File: config.mk
export PLATFORM = asap7
export DESIGN_NAME = board_redraw_sequencer
export DESIGN_NICKNAME = d
export VERILOG_FILES = /design/src/rtl/board_redraw_sequencer.sv
export SDC_FILE = /design/constraint.sdc
export NUM_CORES = 1
export LEC_CHECK = 0
export BUFFER_PORTS_ARGS = -buffer_cell BUFx2_ASAP7_75t_R
export CAP_MARGIN = 20
export CORE_MARGIN = 1
export CORE_UTILIZATION = 39
export CORNER = BC
export CTS_CLUSTER_SIZE = 14
export DETAILED_ROUTE_END_ITERATION = 10
export HOLD_SLACK_MARGIN = 6.0
export PLACE_DENSITY = 0.65
export SYNTH_ARGS = -nofsm -noshare
export SYNTH_HDL_FRONTEND = slang
export SYNTH_SLANG_ARGS = --single-unit
File: constraint.sdc
# times in ps, capacitances in fF
create_clock -name clk -period 230 [get_ports clk]
set_input_delay 11.5 -clock clk [delete_from_list [all_inputs] [get_ports clk]]
set_output_delay 11.5 -clock clk [all_outputs]
set_load 10 [all_outputs]
File: src/rtl/board_redraw_sequencer.sv
// Cell-redraw initiator: walks the board row-major, fetches each digit and runs the
// one-cycle SIGNAL / multi-cycle DRAW handshake with the cell drawer for every cell.
// Optional feature macro: BOARD_REDRAW_DIRTY_ONLY_EN (redraw only cells marked dirty).

module board_redraw_sequencer #(
    parameter  int BOARD_DIM = 9,
    localparam int CELLS     = BOARD_DIM * BOARD_DIM
) (
    input  logic       clk,
    input  logic       rst,
    input  logic       start,
    output logic       busy,
    output logic       done,
    output logic [6:0] board_rd_addr,
    input  logic [3:0] board_rd_data,
    output logic [3:0] cell_row,
    output logic [3:0] cell_col,
    output logic [3:0] cell_data,
    output logic       req_signal,
    output logic       req_draw,
    input  logic       drawing_cell,
    input  logic       dirty_set,
    input  logic [6:0] dirty_addr
);

    localparam logic [6:0] LAST_IDX = 7'(CELLS - 1);
    localparam logic [3:0] LAST_COL = 4'(BOARD_DIM - 1);

    typedef enum logic [2:0] {
        ST_IDLE   = 3'd0,
        ST_FETCH  = 3'd1,
        ST_SIGNAL = 3'd2,
        ST_DRAW   = 3'd3,
        ST_DONE   = 3'd4
    } state_t;

    state_t     state_r;
    state_t     next_state_s;
    logic [6:0] idx_r;
    logic [6:0] idx_s;
    logic [3:0] row_r;
    logic [3:0] row_s;
    logic [3:0] col_r;
    logic [3:0] col_s;
    logic       advance_s;
    logic       clear_pos_s;
    logic       first_draw_r;
    logic       cell_dirty_s;

    logic       busy_r;
    logic       done_r;
    logic       req_signal_r;
    logic       req_draw_r;
    logic [3:0] cell_row_r;
    logic [3:0] cell_col_r;
    logic [3:0] cell_data_r;

`ifdef BOARD_REDRAW_DIRTY_ONLY_EN
    logic [CELLS-1:0] dirty_r;
    logic [CELLS-1:0] dirty_s;

    // Dirty bitmap next value: a set request beats the clear of the cell leaving SIGNAL
    always_comb begin
        dirty_s = dirty_r;
        for (int i = 0; i < CELLS; i++) begin
            if (dirty_set && (dirty_addr == 7'(i))) begin
                dirty_s[i] = 1'b1;
            end else if ((state_r == ST_SIGNAL) && (idx_r == 7'(i))) begin
                dirty_s[i] = 1'b0;
            end else begin
                dirty_s[i] = dirty_r[i];
            end
        end
    end

    // Dirty bitmap register; all ones after reset so the first pass is a full redraw
    always_ff @(posedge clk or posedge rst) begin
        if (rst) begin
            dirty_r <= '1;
        end else begin
            dirty_r <= dirty_s;
        end
    end

    assign cell_dirty_s = dirty_r[idx_r];
`else
    logic unused_dirty_s;
    assign unused_dirty_s = ^{dirty_set, dirty_addr};
    assign cell_dirty_s   = 1'b1;
`endif

    // Next-state logic and position-advance decisions
    always_comb begin
        next_state_s = state_r;
        advance_s    = 1'b0;
        clear_pos_s  = 1'b0;
        case (state_r)
            ST_IDLE: begin
                clear_pos_s = 1'b1;
                if (start) begin
                    next_state_s = ST_FETCH;
                end else begin
                    next_state_s = ST_IDLE;
                end
            end
            ST_FETCH: begin
                // A clean cell costs this one FETCH cycle and is never signalled
                if (cell_dirty_s) begin
                    next_state_s = ST_SIGNAL;
                end else if (idx_r == LAST_IDX) begin
                    next_state_s = ST_DONE;
                end else begin
                    advance_s    = 1'b1;
                    next_state_s = ST_FETCH;
                end
            end
            ST_SIGNAL: begin
                next_state_s = ST_DRAW;
            end
            ST_DRAW: begin
                // The drawer flag is only meaningful from the second DRAW cycle on
                if (first_draw_r || drawing_cell) begin
                    next_state_s = ST_DRAW;
                end else if (idx_r == LAST_IDX) begin
                    next_state_s = ST_DONE;
                end else begin
                    advance_s    = 1'b1;
                    next_state_s = ST_FETCH;
                end
            end
            ST_DONE: begin
                clear_pos_s  = 1'b1;
                next_state_s = ST_IDLE;
            end
            default: begin
                clear_pos_s  = 1'b1;
                next_state_s = ST_IDLE;
            end
        endcase
    end

    // Index, row and column counters; the index saturates at the last cell
    always_comb begin
        idx_s = idx_r;
        row_s = row_r;
        col_s = col_r;
        if (clear_pos_s) begin
            idx_s = 7'd0;
            row_s = 4'd0;
            col_s = 4'd0;
        end else if (advance_s && (idx_r < LAST_IDX)) begin
            idx_s = idx_r + 7'd1;
            if (col_r == LAST_COL) begin
                col_s = 4'd0;
                row_s = row_r + 4'd1;
            end else begin
                col_s = col_r + 4'd1;
                row_s = row_r;
            end
        end else begin
            idx_s = idx_r;
        end
    end

    // State, position and handshake output registers
    always_ff @(posedge clk or posedge rst) begin
        if (rst) begin
            state_r      <= ST_IDLE;
            idx_r        <= 7'd0;
            row_r        <= 4'd0;
            col_r        <= 4'd0;
            first_draw_r <= 1'b0;
            busy_r       <= 1'b0;
            done_r       <= 1'b0;
            req_signal_r <= 1'b0;
            req_draw_r   <= 1'b0;
        end else begin
            state_r      <= next_state_s;
            idx_r        <= idx_s;
            row_r        <= row_s;
            col_r        <= col_s;
            first_draw_r <= (state_r == ST_SIGNAL);
            busy_r       <= (next_state_s != ST_IDLE);
            done_r       <= (next_state_s == ST_DONE);
            req_signal_r <= (next_state_s == ST_SIGNAL);
            req_draw_r   <= (next_state_s == ST_DRAW);
        end
    end

    // Cell descriptor captured only on the FETCH to SIGNAL edge
    always_ff @(posedge clk or posedge rst) begin
        if (rst) begin
            cell_row_r  <= 4'd0;
            cell_col_r  <= 4'd0;
            cell_data_r <= 4'd0;
        end else if ((state_r == ST_FETCH) && (next_state_s == ST_SIGNAL)) begin
            cell_row_r  <= row_r;
            cell_col_r  <= col_r;
            cell_data_r <= board_rd_data;
        end else begin
            cell_row_r  <= cell_row_r;
            cell_col_r  <= cell_col_r;
            cell_data_r <= cell_data_r;
        end
    end

    assign busy          = busy_r;
    assign done          = done_r;
    assign board_rd_addr = idx_r;
    assign cell_row      = cell_row_r;
    assign cell_col      = cell_col_r;
    assign cell_data     = cell_data_r;
    assign req_signal    = req_signal_r;
    assign req_draw      = req_draw_r;

endmodule

# Yosys cells after proc, flatten, opt, wreduce, memory -nomap -nowiden

Cells that the tools add are included.

Register bits after elaboration: 35
Bits of input ports: 16
Logic and storage cells: 48

Add/sub/neg operators: 3
Magnitude comparators: 1
Eq/ne operators: 10
Multiplexer cells: 15
Reduce and logical (&&, ||, !) cells: 7

Operators with widths:

| cell                  | count |
|---|---|
| $mux W4               | 6 |
| $mux W7               | 2 |
| $eq A3 B2 Y1 const B  | 4 |
| $pmux W3 S4           | 1 |
| $add A4 B1 Y4 const B | 2 |
| $add A7 B1 Y7 const B | 1 |
| $eq A7 B7 Y1 const B  | 1 |
| $lt A7 B7 Y1 const B  | 1 |
| $mux W3               | 2 |
| $eq A4 B4 Y1 const B  | 1 |
| $mux W1               | 4 |
| $ne A2 B1 Y1 const B  | 2 |
| $eq A3 B1 Y1 const B  | 1 |
| $eq A3 B3 Y1 const B  | 1 |
| $logic_not A3 Y1      | 1 |
| $reduce_bool A3 Y1    | 1 |
| $reduce_or A3 Y1      | 1 |
| $logic_and A1 B1 Y1   | 2 |
| $reduce_and A2 Y1     | 1 |
| $logic_or A1 B1 Y1    | 1 |

# Depth between registers and ports, before layout

Gate-level depths: netlist of the first run.

Depth in word-level cells: 7
Mapped depth: 7

# Worst setup path after synthesis of the first run

OpenSTA, ideal clock, no wires.

Kind: register -> register
From: reg idx_r[4] (netlist: board_rd_addr[4])
To: reg idx_r[5] (netlist: board_rd_addr[5])
Setup time: 14.9 ps
Arrival: 157.8 ps
Setup slack: 57.4 ps
Stages on the path, launching flop included: 5
Path buffers: 0
Cell sequence: DFFASRHQNx1 INVx1 AND5x1 AO21x1 AND3x1

Cells in the longest elaborated chain, start to end: 6

RTL lines:

| what                   | RTL line | RTL |
|---|---|---|
| start, declared        | 39       | `logic [6:0] idx_r;` |
| start signal, assigned | 179      | `idx_r <= idx_s;` |
| $eq A7 B7 Y1           | 124      | `end else if (idx_r == LAST_IDX) begin` |
| $mux W1                | --       |  |
| $mux W1                | 122      | `if (first_draw_r \|\| drawing_cell) begin` |
| $mux W1                | --       |  |
| $logic_and A1 B1 Y1    | 151      | `end else if (advance_s && (idx_r < LAST_IDX)) begin` |
| $ne A2 B1 Y1 (no line) | --       |  |

Parallel ways exist; a longest one is shown, timed or not. The select of a mux whose other input is x is not followed.
A chain may end at the register's enable or synchronous reset.

# Final worst setup path of the first run

From: reg state_r[0]
To: reg idx_r[1] (netlist: board_rd_addr[1])

Cells in the longest elaborated chain, start to end: 4

RTL lines:

| what                   | RTL line | RTL |
|---|---|---|
| start, declared        | 37       | `state_t state_r;` |
| start signal, assigned | 178      | `state_r <= next_state_s;` |
| $eq A3 B2 Y1           | 97       | `case (state_r)` |
| $mux W1                | --       |  |
| $logic_and A1 B1 Y1    | 151      |  |
| $ne A2 B1 Y1 (no line) | --       |  |

Parallel ways exist; a longest one is shown, timed or not.

==> flow_summary_export.csv, run 1 <==
group,metric,value,unit
setup_path,cp-start-kind,"flip-flop",
sta,setup_repair_after_global_routing_missed_its_margin,"no",
power,power_leakage,15.1,nW
synthesis,synthesis.area,27.0,sq um
setup_path,cp.arrival,220,ps
placement,dp.final_hpwl,345,um
routing,routedLengthm2,198,um
clock_tree,clk_path_buf_depth,2,
placement,placement.cell_area,31.4,sq um
worst_hold_path,timing.hold.worst_endpoint,"cell_data[3]",
routing,drt_iter0_drc,38,
routing,drt.antenna.violating_nets,0,
clock_tree,clk-insertion-delay-late,38,ps
final_layout,layout.cell_area.non_filler,33.0,sq um
clock_tree,cts_root_buffer,"BUFx2_ASAP7_75t_R",
routing,drt_wl_total,471,um
floorplanning,die_w,10.3,um
clock_tree,clock_tree_from_tritoncts,"done",
sta,hold_viol,0,
global_routing,grt_pass1_vias,1727,
final_layout,final_nets,274,
routing,route.detailed.drc,0,
floorplanning,placement_rows,30,
final_layout,share_of_post_route_cells_with_drive_strength_above_1,34.0,%
sta,fin_tns_setup,0,ps
routing,route.detailed.vias_per_inst,5.79,
sta,worst_slew_pin_slew,88.9,ps
sta,fin_worst_skew,3.18,ps
routing,vias,1846,
placement,finalWeightedCongestion,0.495,
routing,route.m3.wl,217,um
floorplanning,fp.dieH,10.3,um
routing,per_cell_routed_wire_length,1.48,um
global_routing,grt_first_pass_wirelength,762,um
routing,route.top_layer_used,"M5",
sta,relative_slew_slack,72.2,%
setup_path,timing.critical_path.to_type,"flip-flop",
placement,place.port_buffers,30,
synthesis,syn-mean-instance-area,0.145,sq um
power,p_per_area,35600,nW/um^2
clock_tree,clock_sinks,34,
sta,post-route-min-period,194,ps
flow_run,max-cap-violations,0,
synthesis,ys_warn_count,1,
worst_hold_path,holdCritPathClass,"in -> reg",
sta,maxSlewViolCount,0,
global_routing,grt_util_all_layers,5.48,%
worst_hold_path,timing.hold.worst.start,"board_rd_data[3]",
clock_tree,post_cts_resize_count,0,
worst_hold_path,hold_depth,4,
routing,drtPass1Iterations,4,
setup_path,worstRegToRegCells,4,
synthesis,netlist-cell-type-count,32,
setup_path,maximum_fanout_along_the_worst_path,11,
clock_tree,cts_made_buffers,5,
setup_path,critical_path.reg2reg.startpoint,"state_r[0]",
power,vdd_ir_drop_max,0.00611,V
clock_tree,cts.htree.levels,2,
floorplanning,floorplan.initialDensity,40.3,%
global_routing,grt-ovfl-total,0,
floorplanning,io_pins,39,
setup_path,r2r_setup_slack,36,ps
final_layout,n_antenna_cell,0,
final_layout,layout.cells.most_common,"BUFx2_ASAP7_75t_R",
clock_tree,cts.clk_slew.worst_paths,25,ps
final_layout,most_frequent_cells_in_the_layout,"45 x BUFx2_ASAP7_75t_R, 34 x DFFASRHQNx1_ASAP7_75t_R, 34 x TIEHIx1_ASAP7_75t_R, 33 x INVx1_ASAP7_75t_R, 20 x OA21x2_ASAP7_75t_R",
floorplanning,coreArea,66.9,sq um
global_routing,grt_max_degree,23,
synthesis,ys_seq_area_share,47.8,%
sta,f_max,5140,MHz
routing,wl_m4,37,um
floorplanning,dieArea,106,sq um
synthesis,flops_latches_synth,34,
sta,setup_viol_count_final,0,
setup_path,worstPathRequired,256,ps
setup_path,reg2reg_to,"board_rd_addr[1]",
sta,period_utilization,84.6,%
status,run_status,"completed",
synthesis,post_synth_inst_count,186,
final_layout,area_grow_syn2layout,22.3,%
setup_path,critical_path_class,"reg -> reg",
[state kept, by name (all words and copies together), names as in the netlist]
register and flops:
cell_row 4, req_signal 1, cell_col 4, first_draw_r 1, row_r 4, done 1
req_draw 1, board_rd_addr 7, state_r 2, col_r 4, busy 1, cell_data 4
[metal layers]
| layer | GRT usage (%) | up-vias |
|---|---|---|
| M1 | - | 741 |
| M2 | 12.4 | 995 |
| M3 | 10.4 | 91 |
| M4 | 2.06 | 19 |
| M5 | 2.10 | 0 |
| M6 | 0 | 0 |
| M7 | 0 | - |
[worst max-delay path: stages, from the launching register on]
cell and delay [ps]:
DFFASRHQNx1_ASAP7_75t_R 72, INVx1_ASAP7_75t_R 22, AND3x1_ASAP7_75t_R 41, AND3x1_ASAP7_75t_R 28
OA21x2_ASAP7_75t_R 18
[through the flow]
stage	total power, mW	instances	hold WS (ps)	utilization, %	worst slack (ps)
after global routing	1.21	319	6.21	49.3	32.1
final	1.18	319	7.00	49.3	35.5
after detailed placement	1.02	301	28.6	46.9	42.3
after floorplan	0.956	219	13.9	-	57.4
after global placement	1.02	301	28.1	46.9	43.2
after CTS	1.18	317	6.46	49.1	37.6
[report_power, final]
group,leakage [nW],internal [mW],total [mW],switching (mW)
Sequential,3.78,0.300,0.370,0.0692
Clock,0.663,0.0808,0.159,0.0781
Combinational,10.6,0.217,0.648,0.431
Total,15.1,0.598,1.18,0.578
[cell usage after synthesis (all sizes together)]
library cell,instances,area [sq um]
AND2,3,0.262
AND3,16,1.41
AND4,6,0.612
AND5,2,0.233
AO21,7,0.627
AO31,2,0.467
AOI21,3,0.350
AOI211,1,0.175
BUF,9,1.04
DFFASRHQN,34,12.9
INV,36,1.65
NAND2,12,1.05
NAND3,1,0.292
NOR2,1,0.0875
NOR3,4,0.642
OA21,20,2.04
OA211,1,0.117
OA31,2,0.437
OAI21,3,0.350
OR2,4,0.350
OR3,6,0.539
OR4,5,0.510
OR5,7,0.816
TIEHI,1,0.0437
[how the worst max path moves through the flow]
stage                           startpoint               end  slack, ps  cells after the start
final                           state_r[0]  board_rd_addr[1]         36                      4
after global routing            state_r[0]  board_rd_addr[1]         32                      4
after CTS                       state_r[0]  board_rd_addr[1]         38                      4
after detailed placement        state_r[0]  board_rd_addr[1]         42                      4
after global placement          state_r[0]  board_rd_addr[1]         43                      4
after floorplan           board_rd_addr[4]  board_rd_addr[5]         57                      4
[area by class of cell]
class,count,area (sq um)
clock buffer,7,0.773
clock inverter,1,0.0875
fill,368,33.9
inverter,36,1.65
multi-input combinational,106,11.4
sequential,34,12.9
tap,60,1.75
tie,34,1.49
timing repair buffer,41,3.00
[logic make-up after synthesis]
family	count (synthesis)	synth area share (%)
buffers and inverters	45	9.94
and+or+nand+nor	67	25.2
DFF	34	47.8
AOI/OAI and AO/OA	39	16.9
other	1	0.162
[repair_timing]
action / 4_1_cts / 5_1_grt
setup buffers: 0 / 0
hold buffers: 8 / 2
hold endpoints to repair: 19 / 2
(Power assumes the default switching activity.)
==> run 2: changes to the inputs <==
- PLACE_DENSITY: 0.65 -> 0.67
- clock period: 230 -> 160 ps (I/O delays scaled with it)
==> run 2 against run 1 <==
Net effect:
- the flow now finishes with violations (setup timing)
- final area increased by 12%
- non-clock buffer count increased by 34
- wire length is 14% higher
- hold slack worse by 2.5 ps
- critical endpoint is now board_rd_addr[2]
==> flow_summary_export.csv, run 2 (same netlist as run 1, synthesis figures left out) <==
group,metric,value,unit
status,run_status,"finished, violations left",
status,violations,"setup timing",
routing,routedLengthm2,215,um
power,power.share.clock,12.0,%
global_routing,grt_util_all_layers,6.13,%
setup_path,critical_path_class,"reg -> reg",
floorplanning,coreArea,66.9,sq um
sta,relative_slew_slack,75.4,%
floorplanning,dieArea,106,sq um
power,internal_power,1.02,mW
floorplanning,io_pins,39,
routing,route.detailed.vias_per_inst,5.88,
setup_path,crit_buf_inv,1,
final_layout,final_nets,311,
placement,dp.final_hpwl,380,um
sta,setup_viol_count_final,16,
clock_tree,clk_path_buf_depth,2,
final_layout,most_frequent_cells_in_the_layout,"47 x BUFx2_ASAP7_75t_R, 34 x DFFASRHQNx1_ASAP7_75t_R, 34 x TIEHIx1_ASAP7_75t_R, 32 x BUFx3_ASAP7_75t_R, 28 x INVx1_ASAP7_75t_R",
power,power_leakage,19.4,nW
placement,place.port_buffers,30,
routing,per_cell_routed_wire_length,1.51,um
setup_path,critical-path-top-delay-family,"flip-flops",
clock_tree,clock_sinks,34,
global_routing,grt_pass1_vias,1888,
power,combPwrFrac,61.7,%
floorplanning,placement_rows,30,
setup_path,ordered_cell_list_for_the_critical_path,"BUFx3, OR5x1, OAI21x1, AND3x1",
setup_path,maximum_fanout_along_the_worst_path,7,
setup_path,cp.arrival,191,ps
power,vdd_ir_drop_max,0.00982,V
sta,layout_setup_ws,-4.51,ps
final_layout,area_grow_syn2layout,36.7,%
sta,post-route-min-period,165,ps
setup_path,worstPathRequired,186,ps
sta,whs,4.51,ps
setup_path,cp-start-kind,"flip-flop",
floorplanning,floorplan.initialDensity,40.3,%
sta,fin_worst_skew,3.11,ps
clock_tree,cts_root_buffer,"BUFx2_ASAP7_75t_R",
setup_path,timing.critical_path.to_type,"flip-flop",
global_routing,grt_first_pass_wirelength,859,um
final_layout,share_of_post_route_cells_with_drive_strength_above_1,45.3,%
floorplanning,die_w,10.3,um
setup_path,max_stage_delay,63,ps
sta,setup_repair_after_global_routing_missed_its_margin,"yes",
routing,drt_wl_total,538,um
routing,wl_m4,51,um
final_layout,layout.cells.most_common,"BUFx2_ASAP7_75t_R",
routing,route.detailed.drc,0,
sta,maxSlewViolCount,0,
sta,f_max,6080,MHz
final_layout,layout.cell_area.non_filler,36.9,sq um
clock_tree,clock_tree_from_tritoncts,"done",
routing,route.m3.wl,262,um
global_routing,grt_max_degree,35,
power,p_per_area,51600,nW/um^2
sta,worst_slew_pin_slew,78.8,ps
global_routing,grt-ovfl-total,0,
routing,drtPass1Iterations,2,
flow_run,max-cap-violations,0,
power,seqPwrFrac,26.2,%
power,netSwitchingFraction,46.5,%
clock_tree,cts.htree.levels,2,
clock_tree,cts.clk_slew.worst_paths,23,ps
clock_tree,clk-insertion-delay-late,38,ps
clock_tree,cts_made_buffers,5,
final_layout,final_instance_count_without_filler_cells,356,
placement,placement.cell_area,34.3,sq um
power,p_sw,0.886,mW
placement,place.detailed.instances,333,
final_layout,largest_reg_flops,7,
floorplanning,fp.dieH,10.3,um
final_layout,n_antenna_cell,0,
sta,hold_viol,0,
setup_path,r2r_setup_slack,-5,ps
routing,drt_iter0_drc,30,
sta,period_utilization,103,%
routing,drt.antenna.violating_nets,0,
worst_hold_path,holdCritPathClass,"in -> async",
final_layout,fin_util,55.1,%
routing,vias,2094,
setup_path,worst_path_max_delay_cell,"DFFASRHQNx1_ASAP7_75t_R",
placement,finalWeightedCongestion,0.504,
-- run 2: changes by cell type in the layout (fill, tap and decap cells not counted), sizes merged --
cell,before,now
INV,37,38
NAND3,1,2
BUF,48,83
-- run 2: worst min-delay path: cells and delay by family --
kind / cells / cell delay [ps]
buffers and inverters: 4 / 61
-- run 2: power by group through the flow --
stage | logic [mW] | clock network [mW] | registers (mW)
global placement | 1.10 | 0 | 0.508
finish | 1.18 | 0.229 | 0.500
global route | 1.22 | 0.239 | 0.505
floorplan | 0.888 | 0 | 0.497
CTS | 1.13 | 0.230 | 0.500
detailed placement | 1.11 | 0 | 0.509
-- run 2: path summary, 6_finish.rpt --
check                              endpoint          from  cells past startpoint
setup / recovery           board_rd_addr[2]    state_r[0]                      4
hold / removal                 cell_data[0]           rst                      4
setup reg to reg           board_rd_addr[2]    state_r[0]                      4
hold reg to reg                cell_data[0]  cell_data[0]                      2
max in group asynchronous        state_r[0]           rst                      4
min in group clk                 state_r[0]         start                      5
-- run 2: what timing repair did --
item / CTS / global route
cloned: 0 / 3
pin swaps: 6 / 7
hold buffers: 11 / 0
hold endpoints to repair: 40 / 0
setup endpoints to repair: 24 / 24
setup buffers: 1 / 0
resized for setup: 5 / 10
-- run 2: layout make-up --
type | instances | area (sq um)
Timing Repair Buffer | 75 | 6.08
Clock buffer | 8 | 0.846
Multi-Input combinational cell | 107 | 11.9
Sequential cell | 34 | 12.9
Timing Repair inverter | 2 | 0.160
Fill cell | 383 | 30.0
Inverter | 36 | 1.76
Tap cell | 60 | 1.75
Tie cell | 34 | 1.49
-- run 2: stage by stage --
step	setup slack (ps)	total power [mW]	setup TNS, ps
CTS	-5.43	1.86	-36.8
finish	-4.51	1.90	-29.3
detailed placement	-3.31	1.62	-20.1
global route	-8.50	1.96	-127
floorplan	-4.89	1.39	-16.9
global placement	-2.47	1.61	-10.4
-- run 2: metal layers --
| metal | global-route usage [%] | up-vias | part of all wire (%) |
|---|---|---|---|
| M1 | - | 817 | - |
| M4 | 2.36 | 15 | 9.5 |
| M2 | 14.2 | 1140 | 40 |
| M3 | 12.0 | 122 | 49 |
| M5 | 1.32 | 0 | 1.7 |
| M6 | 0 | 0 | 0 |
| M7 | 0 | - | 0 |
